<file path="src/rtl/ctrl_alu_pipe_if.sv">
// ctrl_alu_pipe_if: op/result bus of the control-transfer ALU; master drives ops, slave is the ALU.
interface ctrl_alu_pipe_if #(
    parameter int DATA_W = 32,
    parameter int PC_W   = 32,
    parameter int IMMD_W = 16,
    parameter int OPC_W  = 8,
    parameter int TAG_W  = 6
);
    logic              valid_i;
    logic              ready_o;
    logic [OPC_W-1:0]  opcode_i;
    logic [DATA_W-1:0] data1_i;
    logic [DATA_W-1:0] data2_i;
    logic [IMMD_W-1:0] immd_i;
    logic [PC_W-1:0]   pc_i;
    logic [PC_W-1:0]   pred_target_i;
    logic              pred_dir_i;
    logic [TAG_W-1:0]  tag_i;
    logic              stall_i;
    logic              flush_i;
    logic              valid_o;
    logic [PC_W-1:0]   result_o;
    logic [PC_W-1:0]   next_pc_o;
    logic              direction_o;
    logic [7:0]        flags_o;
    logic [TAG_W-1:0]  tag_o;
    logic              recover_o;

    modport master (
        output valid_i, opcode_i, data1_i, data2_i, immd_i, pc_i, pred_target_i, pred_dir_i, tag_i,
               stall_i, flush_i,
        input  ready_o, valid_o, result_o, next_pc_o, direction_o, flags_o, tag_o, recover_o
    );
    modport slave (
        input  valid_i, opcode_i, data1_i, data2_i, immd_i, pc_i, pred_target_i, pred_dir_i, tag_i,
               stall_i, flush_i,
        output ready_o, valid_o, result_o, next_pc_o, direction_o, flags_o, tag_o, recover_o
    );
endinterface

</file>
<file path="src/rtl/ctrl_alu_pipe.sv">
// ctrl_alu_pipe: 2-stage jump/branch resolver with a RECOVER state that squashes younger ops until flush.
// Define CTRL_ALU_STATS_EN to add saturating branch_cnt_o / mispred_cnt_o counters.
`ifndef JUMP
`define JUMP 1
`define JAL  2
`define JR   3
`define JALR 4
`define BEQ  5
`define BNE  6
`define BLEZ 7
`define BGTZ 8
`define BLTZ 9
`define BGEZ 10
`define BC1F 11
`define BC1T 12
`endif

module ctrl_alu_pipe #(
    parameter int DATA_W   = 32,
    parameter int PC_W     = 32,
    parameter int IMMD_W   = 16,
    parameter int OPC_W    = 8,
    parameter int TARGET_W = 26,
    parameter int TAG_W    = 6
) (
    input  logic clk,
    input  logic reset,
`ifdef CTRL_ALU_STATS_EN
    output logic [31:0] branch_cnt_o,
    output logic [31:0] mispred_cnt_o,
`endif
    ctrl_alu_pipe_if.slave bus
);
    localparam logic [OPC_W-1:0] OP_J    = OPC_W'(`JUMP);
    localparam logic [OPC_W-1:0] OP_JAL  = OPC_W'(`JAL);
    localparam logic [OPC_W-1:0] OP_JR   = OPC_W'(`JR);
    localparam logic [OPC_W-1:0] OP_JALR = OPC_W'(`JALR);
    localparam logic [OPC_W-1:0] OP_BEQ  = OPC_W'(`BEQ);
    localparam logic [OPC_W-1:0] OP_BNE  = OPC_W'(`BNE);
    localparam logic [OPC_W-1:0] OP_BLEZ = OPC_W'(`BLEZ);
    localparam logic [OPC_W-1:0] OP_BGTZ = OPC_W'(`BGTZ);
    localparam logic [OPC_W-1:0] OP_BLTZ = OPC_W'(`BLTZ);
    localparam logic [OPC_W-1:0] OP_BGEZ = OPC_W'(`BGEZ);
    localparam logic [OPC_W-1:0] OP_BC1F = OPC_W'(`BC1F);
    localparam logic [OPC_W-1:0] OP_BC1T = OPC_W'(`BC1T);
    localparam logic [0:0] RUN     = 1'b0;
    localparam logic [0:0] RECOVER = 1'b1;

    logic [0:0]        state_q, state_d;
    logic              s1_valid_q, s1_valid_d;
    logic [OPC_W-1:0]  s1_opc_q;
    logic [DATA_W-1:0] s1_d1_q, s1_d2_q;
    logic [IMMD_W-1:0] s1_immd_q;
    logic [PC_W-1:0]   s1_pc_q, s1_pt_q;
    logic              s1_pd_q;
    logic [TAG_W-1:0]  s1_tag_q;
    logic              valid_q, valid_d;
    logic [PC_W-1:0]   result_q, result_d, next_pc_q, next_pc_d;
    logic              dir_q, dir_d;
    logic [7:0]        flags_q, flags_d;
    logic [TAG_W-1:0]  tag_q;
    logic              hold, consume, mis_consume, load, accept;
    logic [PC_W-1:0]   pc8, simm, jtgt, d1pc;
    logic              neg, zero, taken, is_cond, is_jump, is_ind, is_link, is_fp, known, mis;

    assign hold        = valid_q && bus.stall_i;
    assign consume     = valid_q && !bus.stall_i;
    assign mis_consume = consume && flags_q[0];
    assign bus.ready_o = state_q == RECOVER || !(hold && s1_valid_q);
    assign load        = bus.valid_i && bus.ready_o && !bus.flush_i;
    // ops arriving in RECOVER or alongside the mispredict consume are younger work: drop them
    assign accept      = load && state_q == RUN && !mis_consume;

    assign state_d    = bus.flush_i ? RUN : mis_consume ? RECOVER : state_q;
    assign s1_valid_d = !bus.flush_i && (accept || (hold && s1_valid_q));
    assign valid_d    = !bus.flush_i && (hold || (s1_valid_q && !mis_consume));

    assign pc8  = s1_pc_q + PC_W'(8);
    assign simm = {{(PC_W-IMMD_W-2){s1_immd_q[IMMD_W-1]}}, s1_immd_q, 2'b00};
    assign jtgt = {s1_pc_q[PC_W-1:TARGET_W+2], s1_pt_q[TARGET_W-1:0], 2'b00};
    assign d1pc = PC_W'(s1_d1_q);
    assign neg  = s1_d1_q[DATA_W-1];
    assign zero = s1_d1_q == '0;

    always_comb begin
        is_cond = 1'b0;
        taken = 1'b0;
        case (s1_opc_q)
            OP_BEQ:  {is_cond, taken} = {1'b1, s1_d1_q == s1_d2_q};
            OP_BNE:  {is_cond, taken} = {1'b1, s1_d1_q != s1_d2_q};
            OP_BLEZ: {is_cond, taken} = {1'b1, neg || zero};
            OP_BGTZ: {is_cond, taken} = {1'b1, !neg && !zero};
            OP_BLTZ: {is_cond, taken} = {1'b1, neg};
            OP_BGEZ: {is_cond, taken} = {1'b1, !neg};
            default: ;
        endcase
    end

    assign is_jump = s1_opc_q == OP_J || s1_opc_q == OP_JAL;
    assign is_ind  = s1_opc_q == OP_JR || s1_opc_q == OP_JALR;
    assign is_link = s1_opc_q == OP_JAL || s1_opc_q == OP_JALR;
    assign is_fp   = s1_opc_q == OP_BC1F || s1_opc_q == OP_BC1T;
    assign known   = is_jump || is_ind || is_cond || is_fp;
    assign mis     = is_ind ? d1pc != s1_pt_q : is_cond && taken != s1_pd_q;

    assign result_d  = is_link ? pc8 : '0;
    assign next_pc_d = is_jump ? jtgt : is_ind ? d1pc : is_cond ? (taken ? pc8 + simm : pc8) : '0;
    assign dir_d     = is_cond && taken;
    assign flags_d   = {2'b00, is_ind, is_cond, is_link, known, 1'b0, mis};

    always_ff @(posedge clk) begin
        if (reset) begin
            state_q    <= RUN;
            s1_valid_q <= 1'b0;
            valid_q    <= 1'b0;
            result_q   <= '0;
            next_pc_q  <= '0;
            dir_q      <= 1'b0;
            flags_q    <= '0;
            tag_q      <= '0;
        end else begin
            state_q    <= state_d;
            s1_valid_q <= s1_valid_d;
            valid_q    <= valid_d;
            if (!hold && s1_valid_q) begin
                result_q  <= result_d;
                next_pc_q <= next_pc_d;
                dir_q     <= dir_d;
                flags_q   <= flags_d;
                tag_q     <= s1_tag_q;
            end
        end
    end

    always_ff @(posedge clk) begin
        if (load) begin
            s1_opc_q  <= bus.opcode_i;
            s1_d1_q   <= bus.data1_i;
            s1_d2_q   <= bus.data2_i;
            s1_immd_q <= bus.immd_i;
            s1_pc_q   <= bus.pc_i;
            s1_pt_q   <= bus.pred_target_i;
            s1_pd_q   <= bus.pred_dir_i;
            s1_tag_q  <= bus.tag_i;
        end
    end

    assign bus.valid_o     = valid_q;
    assign bus.result_o    = result_q;
    assign bus.next_pc_o   = next_pc_q;
    assign bus.direction_o = dir_q;
    assign bus.flags_o     = flags_q;
    assign bus.tag_o       = tag_q;
    assign bus.recover_o   = state_q == RECOVER;

`ifdef CTRL_ALU_STATS_EN
    logic [31:0] branch_cnt_q, mispred_cnt_q;

    always_ff @(posedge clk) begin
        if (reset) begin
            branch_cnt_q  <= '0;
            mispred_cnt_q <= '0;
        end else if (consume) begin
            if (flags_q[2] && branch_cnt_q != '1) branch_cnt_q <= branch_cnt_q + 32'd1;
            if (flags_q[0] && mispred_cnt_q != '1) mispred_cnt_q <= mispred_cnt_q + 32'd1;
        end
    end

    assign branch_cnt_o  = branch_cnt_q;
    assign mispred_cnt_o = mispred_cnt_q;
`endif
endmodule
</file>
<file path="src/flat_wrapper.sv">
// flat-port wrapper written by rule: the top's interface ports become plain ports
module ctrl_alu_pipe_flat 
#(
    parameter int DATA_W   = 32,
    parameter int PC_W     = 32,
    parameter int IMMD_W   = 16,
    parameter int OPC_W    = 8,
    parameter int TARGET_W = 26,
    parameter int TAG_W    = 6
)
  (clk, reset, bus_valid_i, bus_opcode_i, bus_data1_i, bus_data2_i, bus_immd_i, bus_pc_i, bus_pred_target_i, bus_pred_dir_i, bus_tag_i, bus_stall_i, bus_flush_i, bus_ready_o, bus_valid_o, bus_result_o, bus_next_pc_o, bus_direction_o, bus_flags_o, bus_tag_o, bus_recover_o);
  ctrl_alu_pipe_if #(.DATA_W(DATA_W), .PC_W(PC_W), .IMMD_W(IMMD_W), .OPC_W(OPC_W), .TAG_W(TAG_W)) bus_i ();
  input  logic clk;
  input  logic reset;
  input wire logic [$bits(bus_i.valid_i)-1:0] bus_valid_i;
  input wire logic [$bits(bus_i.opcode_i)-1:0] bus_opcode_i;
  input wire logic [$bits(bus_i.data1_i)-1:0] bus_data1_i;
  input wire logic [$bits(bus_i.data2_i)-1:0] bus_data2_i;
  input wire logic [$bits(bus_i.immd_i)-1:0] bus_immd_i;
  input wire logic [$bits(bus_i.pc_i)-1:0] bus_pc_i;
  input wire logic [$bits(bus_i.pred_target_i)-1:0] bus_pred_target_i;
  input wire logic [$bits(bus_i.pred_dir_i)-1:0] bus_pred_dir_i;
  input wire logic [$bits(bus_i.tag_i)-1:0] bus_tag_i;
  input wire logic [$bits(bus_i.stall_i)-1:0] bus_stall_i;
  input wire logic [$bits(bus_i.flush_i)-1:0] bus_flush_i;
  output wire logic [$bits(bus_i.ready_o)-1:0] bus_ready_o;
  output wire logic [$bits(bus_i.valid_o)-1:0] bus_valid_o;
  output wire logic [$bits(bus_i.result_o)-1:0] bus_result_o;
  output wire logic [$bits(bus_i.next_pc_o)-1:0] bus_next_pc_o;
  output wire logic [$bits(bus_i.direction_o)-1:0] bus_direction_o;
  output wire logic [$bits(bus_i.flags_o)-1:0] bus_flags_o;
  output wire logic [$bits(bus_i.tag_o)-1:0] bus_tag_o;
  output wire logic [$bits(bus_i.recover_o)-1:0] bus_recover_o;
  assign bus_i.valid_i = bus_valid_i;
  assign bus_i.opcode_i = bus_opcode_i;
  assign bus_i.data1_i = bus_data1_i;
  assign bus_i.data2_i = bus_data2_i;
  assign bus_i.immd_i = bus_immd_i;
  assign bus_i.pc_i = bus_pc_i;
  assign bus_i.pred_target_i = bus_pred_target_i;
  assign bus_i.pred_dir_i = bus_pred_dir_i;
  assign bus_i.tag_i = bus_tag_i;
  assign bus_i.stall_i = bus_stall_i;
  assign bus_i.flush_i = bus_flush_i;
  assign bus_ready_o = bus_i.ready_o;
  assign bus_valid_o = bus_i.valid_o;
  assign bus_result_o = bus_i.result_o;
  assign bus_next_pc_o = bus_i.next_pc_o;
  assign bus_direction_o = bus_i.direction_o;
  assign bus_flags_o = bus_i.flags_o;
  assign bus_tag_o = bus_i.tag_o;
  assign bus_recover_o = bus_i.recover_o;
  ctrl_alu_pipe #(.DATA_W(DATA_W), .PC_W(PC_W), .IMMD_W(IMMD_W), .OPC_W(OPC_W), .TARGET_W(TARGET_W), .TAG_W(TAG_W)) u_core (.clk(clk), .reset(reset), .bus(bus_i));
endmodule
</file>
<file path="config.mk">
export PLATFORM = asap7
export DESIGN_NAME = ctrl_alu_pipe_flat
export DESIGN_NICKNAME = d
export VERILOG_FILES = /design/src/rtl/ctrl_alu_pipe_if.sv /design/src/rtl/ctrl_alu_pipe.sv /design/src/flat_wrapper.sv
export SDC_FILE = /design/constraint.sdc
export NUM_CORES = 1
export LEC_CHECK = 0
export ABC_AREA = 1
export BUFFER_PORTS_ARGS = -buffer_cell BUFx4_ASAP7_75t_R
export CELL_PAD_IN_SITES_DETAIL_PLACEMENT = 1
export CELL_PAD_IN_SITES_GLOBAL_PLACEMENT = 2
export CORE_MARGIN = 1
export CORE_UTILIZATION = 34
export CORNER = TC
export CTS_BUF_LIST = BUFx8_ASAP7_75t_R
export CTS_CLUSTER_DIAMETER = 25
export DETAILED_ROUTE_END_ITERATION = 10
export GPL_TIMING_DRIVEN = 0
export PLACE_DENSITY_LB_ADDON = 0.25
export SETUP_SLACK_MARGIN = 20.0
export SYNTH_ARGS = -nofsm -noshare
export SYNTH_HDL_FRONTEND = slang
export SYNTH_SLANG_ARGS = --single-unit
</file>
<file path="constraint.sdc">
# times in ps, capacitances in fF
create_clock -name clk -period 430 [get_ports clk]
set_input_delay 21.5 -clock clk [delete_from_list [all_inputs] [get_ports clk]]
set_output_delay 21.5 -clock clk [all_outputs]
set_load 2 [all_outputs]
</file>
==> impl_metrics.py, run 1 <==
metrics = {
    "outcome": {
        "status": "finished with violations",
        "violations": "setup timing",
    },
    "setup_path": {
        "rr_endpoint": "u_core.bus.next_pc_o[29]",
        "timing.rr.start": "u_core.s1_pc_q[6]",
        "crit_end": "u_core.bus.next_pc_o[29]",
        "crit_type": "reg -> reg",
        "cp-end-kind": "flop",
        "cp-start-kind": "flop",
        "cp-startpoint": "u_core.s1_pc_q[6]",
        "worst-r2r-setup-slack_ps": -26,
        "path_max_fanout": 7,
        "rr_worst_depth": 16,
        "crit_arrival_ps": 529,
        "critical_path_required_ps": 503,
    },
    "routing": {
        "drtAntennaViolNets": 0,
        "routed_via_density": 6.68,
        "drc": 0,
        "wire_per_inst_microns": 2.47,
        "first_pass_iters": 4,
        "drt_iter0_drc": 201,
        "drt-total-wl_microns": 6770,
        "vias": 18300,
    },
    "timing": {
        "min_period_ps": 456,
        "tightest_slew_ps": 114,
        "fin_crit_sh": 1.06,
        "slew_viol_final": 0,
        "relSlewSlack": 0.645,
        "finalHoldViolations": 0,
        "timing.fmax_ghz": 2.19,
        "final-setup-viol-count": 14,
        "setup_ws_ps": -25.7,
        "skew_ps": 7.64,
        "rsz0062_at_grt": "yes",
        "tns_ps": -210,
    },
    "yosys": {
        "synth.avg_cell_area_sq_um": 0.123,
        "synth_area_sq_um": 208,
        "ys_warn_count": 1,
        "yosysSeqAreaShare": 0.333,
        "ys_seq_elements": 238,
        "synthDistinctLibCells": 40,
        "synth_cells": 1701,
    },
    "pwr": {
        "power.ir.vdd_worst_mv": 2.33,
        "p_per_area_nw_per_um2": 7630,
        "p_leak_nw": 263,
    },
    "global_routing": {
        "grt_start_max_net_pins": 17,
        "grt_util_m3": 0.236,
        "busiest_layer": "M2",
        "grt-ovfl-total": 0,
        "grt_use_m2": 0.257,
        "use_m4": 0.0270,
        "grt_pass1_wl_microns": 9900,
        "track_usage": 0.111,
        "grt_pass1_vias": 17700,
    },
    "die": {
        "io_pins": 246,
        "fp.dieH_microns": 26.8,
        "rows": 91,
        "die_w_microns": 26.8,
        "initial_core_util": 0.343,
        "core-area_sq_um": 608,
        "die_area_sq_um": 716,
    },
    "clock_tree": {
        "numCtsBuffers": 31,
        "root_buffer": "BUFx8",
        "htree_levels": 1,
        "cts_tree": "done",
        "clock_path_buffers": 3,
        "numClockSinks": 238,
        "clk_pin_slew_ps": 16,
        "clock_latency_ps": 91,
    },
    "flow_run": {
        "drv_cap": 0,
    },
    "layout": {
        "diodes": 0,
        "final-seq-area_sq_um": 69.6,
        "layout.nets": 2706,
        "multi_input_area_sq_um": 127,
        "layout-drive-gt1-share": 0.500,
        "syn2layout_area_growth_pct": 39.8,
        "fill_cells": 4269,
    },
    "placed_design": {
        "dp_hpwl_microns": 4930,
        "place_ws_ps": -57.9,
        "place.gp.congestion": 0.577,
        "io_buffers": 242,
    },
    "worst_hold_path": {
        "hp-class": "in -> reg",
    },
}
[state kept, by name (all words and copies together) (netlist names)]
name                    cells
u_core.s1_pc_q             32
u_core.bus.valid_o          1
u_core.s1_d2_q             32
u_core.bus.flags_o          5
u_core.s1_opc_q             8
u_core.bus.tag_o            6
u_core.s1_pd_q              1
u_core.s1_pt_q             32
u_core.s1_valid_q           1
u_core.bus.next_pc_o       32
u_core.bus.direction_o      1
u_core.s1_tag_q             6
u_core.bus.recover_o        1
u_core.bus.result_o        32
u_core.d1pc                32
u_core.s1_immd_q           16
[kinds of logic after synthesis]
family | synth area share
other cells | 0.000210
xor+xnor | 0.0887
fa+ha+maj | 0.00287
buf+inv | 0.0714
compound gates | 0.254
flops | 0.333
simple gates | 0.250
[power by group]
part | leakage, nW | total, W | switching [W] | internal, W
clock network | 9.44 | 0.000547 | 0.000255 | 0.000292
registers | 54.6 | 0.000833 | 0.0000855 | 0.000748
logic | 199 | 0.000843 | 0.000396 | 0.000447
total | 263 | 0.00222 | 0.000736 | 0.00149
[synthesized netlist by cell type (all sizes together)]
master	instances	area share
XOR2	75	0.058
XNOR2	40	0.031
NOR2	278	0.12
AND3	16	0.0067
AO32	10	0.0056
AND5	6	0.0034
OR5	6	0.0034
AOI221	1	0.00098
OAI21	82	0.046
TIELO	1	0.00021
AOI211	1	0.00084
AND4	12	0.0059
MAJ	3	0.0019
OR2	3	0.0013
OA211	5	0.0028
AND2	65	0.027
OA21	68	0.033
FA	1	0.00098
NOR3	6	0.0059
INV	197	0.042
AOI22	1	0.00070
OR3	14	0.0059
BUF	85	0.030
AO22	7	0.0044
DFFHQN	238	0.33
NAND2	114	0.052
OAI22	2	0.0014
OR4	6	0.0029
AO21	230	0.097
AOI21	108	0.060
AO31	1	0.0011
NAND3	19	0.016
[worst max-delay path, stage by stage, from the launching register on]
cell,delay (ps)
DFFHQNx1,69
NOR2x1,27
NAND2x2,37
NOR2x2,35
NAND3x2,37
INVx2,15
NAND2x2,17
NAND2x2,15
XOR2x2,36
NOR2x2,20
NAND2x1,14
NAND2x1,17
NOR2x1,17
NAND3x1,25
AND2x2,25
OAI21x1,11
AOI21x1,13
[cells in the final DEF, fill, tap and decap left out, types with 16 or more instances in the layout]
| cell | synthesis | final |
|---|---|---|
| BUFx2 | 83 | 564 |
| DFFHQNx1 | 238 | 225 |
| XOR2x2 | 73 | 73 |
| OAI21x1 | 82 | 82 |
| OA21x2 | 68 | 68 |
| NAND3x1 | 17 | 16 |
| NAND2x1 | 100 | 74 |
| BUFx4 | 0 | 242 |
| AOI21x1 | 108 | 108 |
| XNOR2x2 | 39 | 39 |
| BUFx8 | 0 | 36 |
| NOR2x2 | 11 | 21 |
| AO21x1 | 230 | 230 |
| NAND2x2 | 14 | 40 |
| INVx1 | 194 | 199 |
| AND2x2 | 65 | 65 |
| BUFx3 | 2 | 75 |
| NOR2x1 | 267 | 257 |
[routing by layer]
metal	wire length, microns	up-vias
M1	-	7190
M2	2750	10200
M3	3370	788
M4	491	159
M5	163	0
M6	0	0
M7	0	-
[final cells by class]
class | instances | area share
Sequential cell | 238 | 0.239
Clock buffer | 36 | 0.0216
Multi-Input combinational cell | 1180 | 0.434
Tap cell | 182 | 0.0182
Clock inverter | 19 | 0.00355
Inverter | 197 | 0.0302
Timing Repair Buffer | 805 | 0.231
Buffer | 85 | 0.0221
Tie cell | 3 | 0.000450
[metrics by stage]
| step | util | total power [W] | hold slack, ps | area [sq um] | cells |
|---|---|---|---|---|---|
| after floorplan | - | 0.00139 | 29.7 | 209 | 1703 |
| after global placement | 0.393 | 0.00151 | 54.0 | 239 | 2127 |
| after detailed placement | 0.393 | 0.00152 | 54.3 | 239 | 2127 |
| after CTS | 0.468 | 0.00219 | -41.9 | 284 | 2672 |
| after global routing | 0.480 | 0.00229 | 1.05 | 291 | 2745 |
| final | 0.480 | 0.00222 | 5.46 | 291 | 2745 |
[worst min-delay path by stage]
stage	startpoint	endpoint	slack (ps)	cells after the start
detailed placement	bus_data2_i[0]	u_core.s1_d2_q[0]	54	2
global placement	bus_data2_i[19]	u_core.s1_d2_q[19]	54	2
finish	bus_valid_i	u_core.s1_valid_q	5	6
floorplan	bus_immd_i[7]	u_core.s1_immd_q[7]	30	1
global route	bus_valid_i	u_core.s1_valid_q	1	6
CTS	bus_pred_target_i[10]	u_core.s1_pt_q[10]	-42	2
[timing repair]
item / in CTS / in global routing
gates cloned: 0 / 0
hold endpoints to repair: 183 / 29
pin swaps: 55 / 38
setup endpoints to repair: 30 / 38
hold buffers: 447 / 39
setup buffers: 43 / 34
resized for setup: 36 / 34
Power figures use the tool's default switching activity.
==> run 2, diff against run 1 <==
--- a/config.mk
+++ b/config.mk
@@ -14,6 +14,6 @@
 export CORNER = TC
 export CTS_BUF_LIST = BUFx8_ASAP7_75t_R
-export CTS_CLUSTER_DIAMETER = 25
 export DETAILED_ROUTE_END_ITERATION = 10
+export GPL_ROUTABILITY_DRIVEN = 0
 export GPL_TIMING_DRIVEN = 0
 export PLACE_DENSITY_LB_ADDON = 0.25
==> constraint.sdc (replaced) <==
# times in ps, capacitances in fF
create_clock -name clk -period 430 [get_ports clk]
set_input_delay 86 -clock clk [delete_from_list [all_inputs] [get_ports clk]]
set_output_delay 86 -clock clk [all_outputs]
set_load 2 [all_outputs]
==> impl_metrics.py, run 2 (synthesis gave the netlist of run 1 again) <==
metrics = {
    "layout": {
        "syn2layout_area_growth_pct": 22.8,
        "utilization": 0.421,
        "layout-drive-gt1-share": 0.383,
        "fill_cells": 3878,
        "stdcell_count": 2258,
        "diodes": 0,
        "layout.nets": 2219,
        "final_cell_mix": "NOR2x1, BUFx4, AO21x1",
        "layout_commonest_cell": "NOR2x1",
    },
    "routing": {
        "vias": 15800,
        "m2_length_microns": 2630,
        "wl_m4_microns": 463,
        "drtAntennaViolNets": 0,
        "route.m3.wl_microns": 2800,
        "first_pass_iters": 3,
        "drc": 0,
        "drt_iter0_drc": 239,
        "routed_via_density": 7.02,
        "wire_per_inst_microns": 2.69,
        "top_layer": "M5",
        "drt-total-wl_microns": 6070,
    },
    "global_routing": {
        "grt_start_max_net_pins": 17,
        "grt_pass1_wl_microns": 8850,
        "grt_pass1_vias": 15100,
        "track_usage": 0.100,
        "grt-ovfl-total": 0,
    },
    "clock_tree": {
        "numClockSinks": 238,
        "clock_path_buffers": 3,
        "cts_hold_buffers": 0,
        "htree_levels": 1,
        "numCtsBuffers": 31,
        "cts_tree": "done",
        "clk_pin_slew_ps": 15,
        "root_buffer": "BUFx8",
        "clock_latency_ps": 91,
    },
    "pwr": {
        "power.ir.vdd_worst_mv": 2.21,
        "p_per_area_nw_per_um2": 8200,
        "p_leak_nw": 229,
    },
    "timing": {
        "finalHoldViolations": 0,
        "fin_crit_sh": 1.06,
        "relSlewSlack": 0.645,
        "slew_viol_final": 0,
        "timing.fmax_ghz": 2.20,
        "min_period_ps": 455,
        "rsz0062_at_grt": "yes",
        "tightest_slew_ps": 114,
        "final-setup-viol-count": 14,
        "skew_ps": 8.02,
        "setup_ws_ps": -24.9,
    },
    "setup_path": {
        "cp-start-kind": "flop",
        "critical_path_required_ps": 503,
        "crit_path_top_delay_cell": "DFFHQNx1",
        "timing.critical_path.mode_cell": "NAND2x2",
        "crit_chain": "NOR2x1 -> NAND2x2 -> NOR2x2 -> NAND3x2 -> INVx2 -> NAND2x2 -> NAND2x2 -> XOR2x2 -> NOR2x2 -> NAND2x1 -> NAND2x1 -> NOR2x1 -> NAND3x1 -> AND2x2 -> OAI21x1 -> AOI21x1",
        "cp-end-kind": "flop",
        "path_max_fanout": 7,
        "crit_type": "reg -> reg",
        "crit_arrival_ps": 528,
        "cpPeakStageDelay_ps": 68,
    },
    "placed_design": {
        "io_buffers": 242,
        "place_ws_ps": -57.9,
        "dp.cells": 2127,
        "dp_hpwl_microns": 4930,
    },
    "flow_run": {
        "drv_cap": 0,
    },
    "die": {
        "rows": 91,
        "initial_core_util": 0.343,
        "core-area_sq_um": 608,
        "die_area_sq_um": 716,
        "die_w_microns": 26.8,
        "io_pins": 246,
        "fp.dieH_microns": 26.8,
    },
    "outcome": {
        "status": "finished with violations",
        "violations": "setup timing",
    },
    "worst_hold_path": {
        "hp-class": "in -> reg",
    },
}
-- run 2: final cells by class --
cell class / count / area, sq um / area share
multi-input cells: 1180 / 127 / 0.495
repair buffers: 318 / 31.7 / 0.124
well taps: 182 / 5.31 / 0.0207
inverters: 197 / 8.81 / 0.0344
tie cells: 3 / 0.131 / 0.000513
clock buffers: 36 / 6.30 / 0.0246
flip-flops and latches: 238 / 69.6 / 0.272
clock inverters: 19 / 1.04 / 0.00404
plain buffers: 85 / 6.46 / 0.0252
-- run 2: per-layer routing --
| metal | GRT usage | vias up |
|---|---|---|
| M7 | 0 | - |
| M6 | 0 | 0 |
| M5 | 0.0191 | 0 |
| M4 | 0.0293 | 145 |
| M3 | 0.198 | 629 |
| M2 | 0.244 | 8855 |
| M1 | - | 6216 |
-- run 2: through the flow --
step / total power, W / area, sq um / setup TNS (ps) / hold WS, ps
global route: 0.00217 / 256 / -438 / 16.4
global placement: 0.00151 / 239 / -805 / 54.3
CTS: 0.00209 / 252 / -302 / 16.8
finish: 0.00210 / 256 / -192 / 24.0
floorplan: 0.00139 / 209 / -24.0 / 53.4
detailed placement: 0.00152 / 239 / -834 / 55.2
-- run 2: worst paths after layout --
kind	start	slack [ps]	end	depth (start not counted)
setup / recovery	u_core.s1_pc_q[6]	-25	u_core.bus.next_pc_o[29]	16
hold / removal	bus_data1_i[4]	24	u_core.d1pc[4]	2
setup reg to reg	u_core.s1_pc_q[6]	-25	u_core.bus.next_pc_o[29]	16
hold reg to reg	u_core.s1_tag_q[5]	52	u_core.bus.tag_o[5]	1
-- run 2: timing repair --
item / 4_1_cts / 5_1_grt
pin swaps: 55 / 38
gates cloned: 0 / 1
setup buffers: 43 / 32
endpoints found under the setup margin: 30 / 30
resized for setup: 36 / 36
-- run 2: power by group --
group / internal (W) / switching, W
Combinational: 0.000363 / 0.000362
Sequential: 0.000748 / 0.0000837
Clock: 0.000292 / 0.000251
Total: 0.00140 / 0.000697
-- run 2: critical path: cells and delay by family (launching register included) --
kind	cells	cell delay, ps
compound gates	2	25
xor+xnor	1	36
buf+inv	1	15
flops	1	68
simple gates	12	286
==> run 3, diff against run 2 <==
- CORE_MARGIN: 1 -> unset
- CORE_UTILIZATION: 34 -> 38
- clock period: 430 -> 500 ps (I/O delays scaled with it)
==> impl_metrics.py, run 3 (synthesis gave the netlist of run 1 again) <==
metrics = {
    "outcome": {
        "status": "completed",
    },
    "placed_design": {
        "place_ws_ps": -1.22,
        "dp_hpwl_microns": 4790,
        "dpl-instance-area_sq_um": 238,
        "io_buffers": 242,
    },
    "die": {
        "die_w_microns": 25.4,
        "die_area_sq_um": 646,
        "core-area_sq_um": 543,
        "initial_core_util": 0.384,
        "rows": 86,
        "fp.dieH_microns": 25.4,
        "io_pins": 246,
    },
    "setup_path": {
        "critical_path_required_ps": 575,
        "crit_type": "reg -> reg",
        "cp-start-kind": "flop",
        "cp-end-kind": "flop",
        "path_max_fanout": 5,
        "crit_arrival_ps": 541,
    },
    "timing": {
        "finalHoldViolations": 0,
        "setup_ws_ps": 34.4,
        "tightest_slew_ps": 127,
        "skew_ps": 8.77,
        "fin_crit_sh": 0.931,
        "timing.fmax_ghz": 2.15,
        "relSlewSlack": 0.604,
        "rsz0062_at_grt": "yes",
        "slew_viol_final": 0,
        "final-setup-viol-count": 0,
        "min_period_ps": 466,
    },
    "pwr": {
        "p_per_area_nw_per_um2": 7190,
        "power_frac_comb": 0.324,
        "p_sw_w": 0.000587,
        "pwr-share-clk": 0.276,
        "p_leak_nw": 218,
        "power.ir.vdd_worst_mv": 1.80,
        "switching_share": 0.329,
        "p_int_w": 0.00120,
        "seqPwrFrac": 0.400,
    },
    "clock_tree": {
        "clock_path_buffers": 3,
        "root_buffer": "BUFx8",
        "cts_tree": "done",
        "numClockSinks": 238,
        "numCtsBuffers": 30,
        "clock_latency_ps": 92,
        "clk_pin_slew_ps": 16,
        "htree_levels": 1,
        "cts_hold_buffers": 0,
    },
    "routing": {
        "drc": 0,
        "drtAntennaViolNets": 0,
        "drt_iter0_drc": 161,
        "vias": 15500,
        "first_pass_iters": 4,
        "wire_per_inst_microns": 2.67,
        "routed_via_density": 7.08,
        "drt-total-wl_microns": 5830,
    },
    "global_routing": {
        "grt_start_max_net_pins": 18,
        "track_usage": 0.108,
        "grt_pass1_vias": 15200,
        "grt-ovfl-total": 0,
        "grt_pass1_wl_microns": 8640,
    },
    "flow_run": {
        "drv_cap": 0,
    },
    "layout": {
        "utilization": 0.457,
        "syn2layout_area_growth_pct": 19.0,
        "layout-drive-gt1-share": 0.342,
        "layout_commonest_cell": "NOR2x1",
        "diodes": 0,
        "final_cell_mix": "NOR2x1, BUFx4, DFFHQNx1",
        "layout.nets": 2158,
        "fin_area_sq_um": 248,
        "fill_cells": 3594,
    },
    "worst_hold_path": {
        "hp-class": "in -> reg",
    },
}
[run 3: changes by cell type in the layout (fill, tap and decap cells not counted), sizes merged]
| cell | delta |
|---|---|
| CKINVDC | +1 |
| INV | -3 |
| BUF | -57 |
[run 3: worst paths after layout]
check / from / end / slack [ps] / depth (start not counted)
worst max-delay path: u_core.s1_pc_q[15] / u_core.bus.next_pc_o[29] / 34 / 15
worst min-delay path: bus_opcode_i[5] / u_core.s1_opc_q[5] / 36 / 2
worst max register to register: u_core.s1_pc_q[15] / u_core.bus.next_pc_o[29] / 34 / 15
worst min register to register: u_core.s1_tag_q[1] / u_core.bus.tag_o[1] / 51 / 1
[run 3: timing repair]
item | in CTS | in global routing
pin swaps | 1 | 5
gates resized for setup | 1 | 5
setup endpoints to repair | 14 | 11
setup buffers | 2 | 14
[run 3: worst max-delay path, cell delays in order, from the launching register on]
cell and delay (ps):
DFFHQNx1 72, NOR2x1 32, NAND2x1 39, NOR2x1 37
AND3x1 34, NAND2x1 24, NAND2x2 18, XOR2x2 47
NOR2x2 19, NAND2x1 23, NOR2x1 20, NAND2x1 20
NAND3x1 16, OAI21x1 16, OAI21x1 15, AOI21x1 13
[run 3: layout make-up]
| cell class | count | area (sq um) | share of cell area |
|---|---|---|---|
| Multi-Input combinational cell | 1180 | 124 | 0.501 |
| Buffer | 85 | 6.23 | 0.0251 |
| Clock buffer | 39 | 6.82 | 0.0275 |
| Tap cell | 172 | 5.02 | 0.0202 |
| Sequential cell | 238 | 69.4 | 0.280 |
| Tie cell | 3 | 0.131 | 0.000529 |
| Timing Repair Buffer | 258 | 26.2 | 0.106 |
| Clock inverter | 17 | 1.25 | 0.00506 |
| Inverter | 197 | 8.68 | 0.0350 |
[run 3: routing by layer]
layer | track usage | up-vias | wire (microns)
M1 | - | 6096 | -
M2 | 0.245 | 8613 | 2420
M3 | 0.229 | 613 | 2870
M4 | 0.0265 | 184 | 368
M5 | 0.0203 | 0 | 184
M6 | 0 | 0 | 0
M7 | 0 | - | 0
[run 3: per-stage QoR]
stage	hold WS [ps]	power (W)	TNS, ps	cells
floorplan	53.4	0.00119	0	1703
global placement	54.3	0.00130	0	2117
detailed placement	54.5	0.00130	-2.61	2117
CTS	29.0	0.00179	0	2175
global route	27.7	0.00184	0	2189
finish	36.0	0.00178	0	2189
[run 3: power by group through the flow]
stage                     Sequential [W]  Clock, W  Combinational [W]
after CTS                       0.000714  0.000500           0.000575
after global placement          0.000730         0           0.000568
after floorplan                 0.000717         0           0.000473
final                           0.000714  0.000492           0.000578
after detailed placement        0.000731         0           0.000571
after global routing            0.000718  0.000520           0.000606
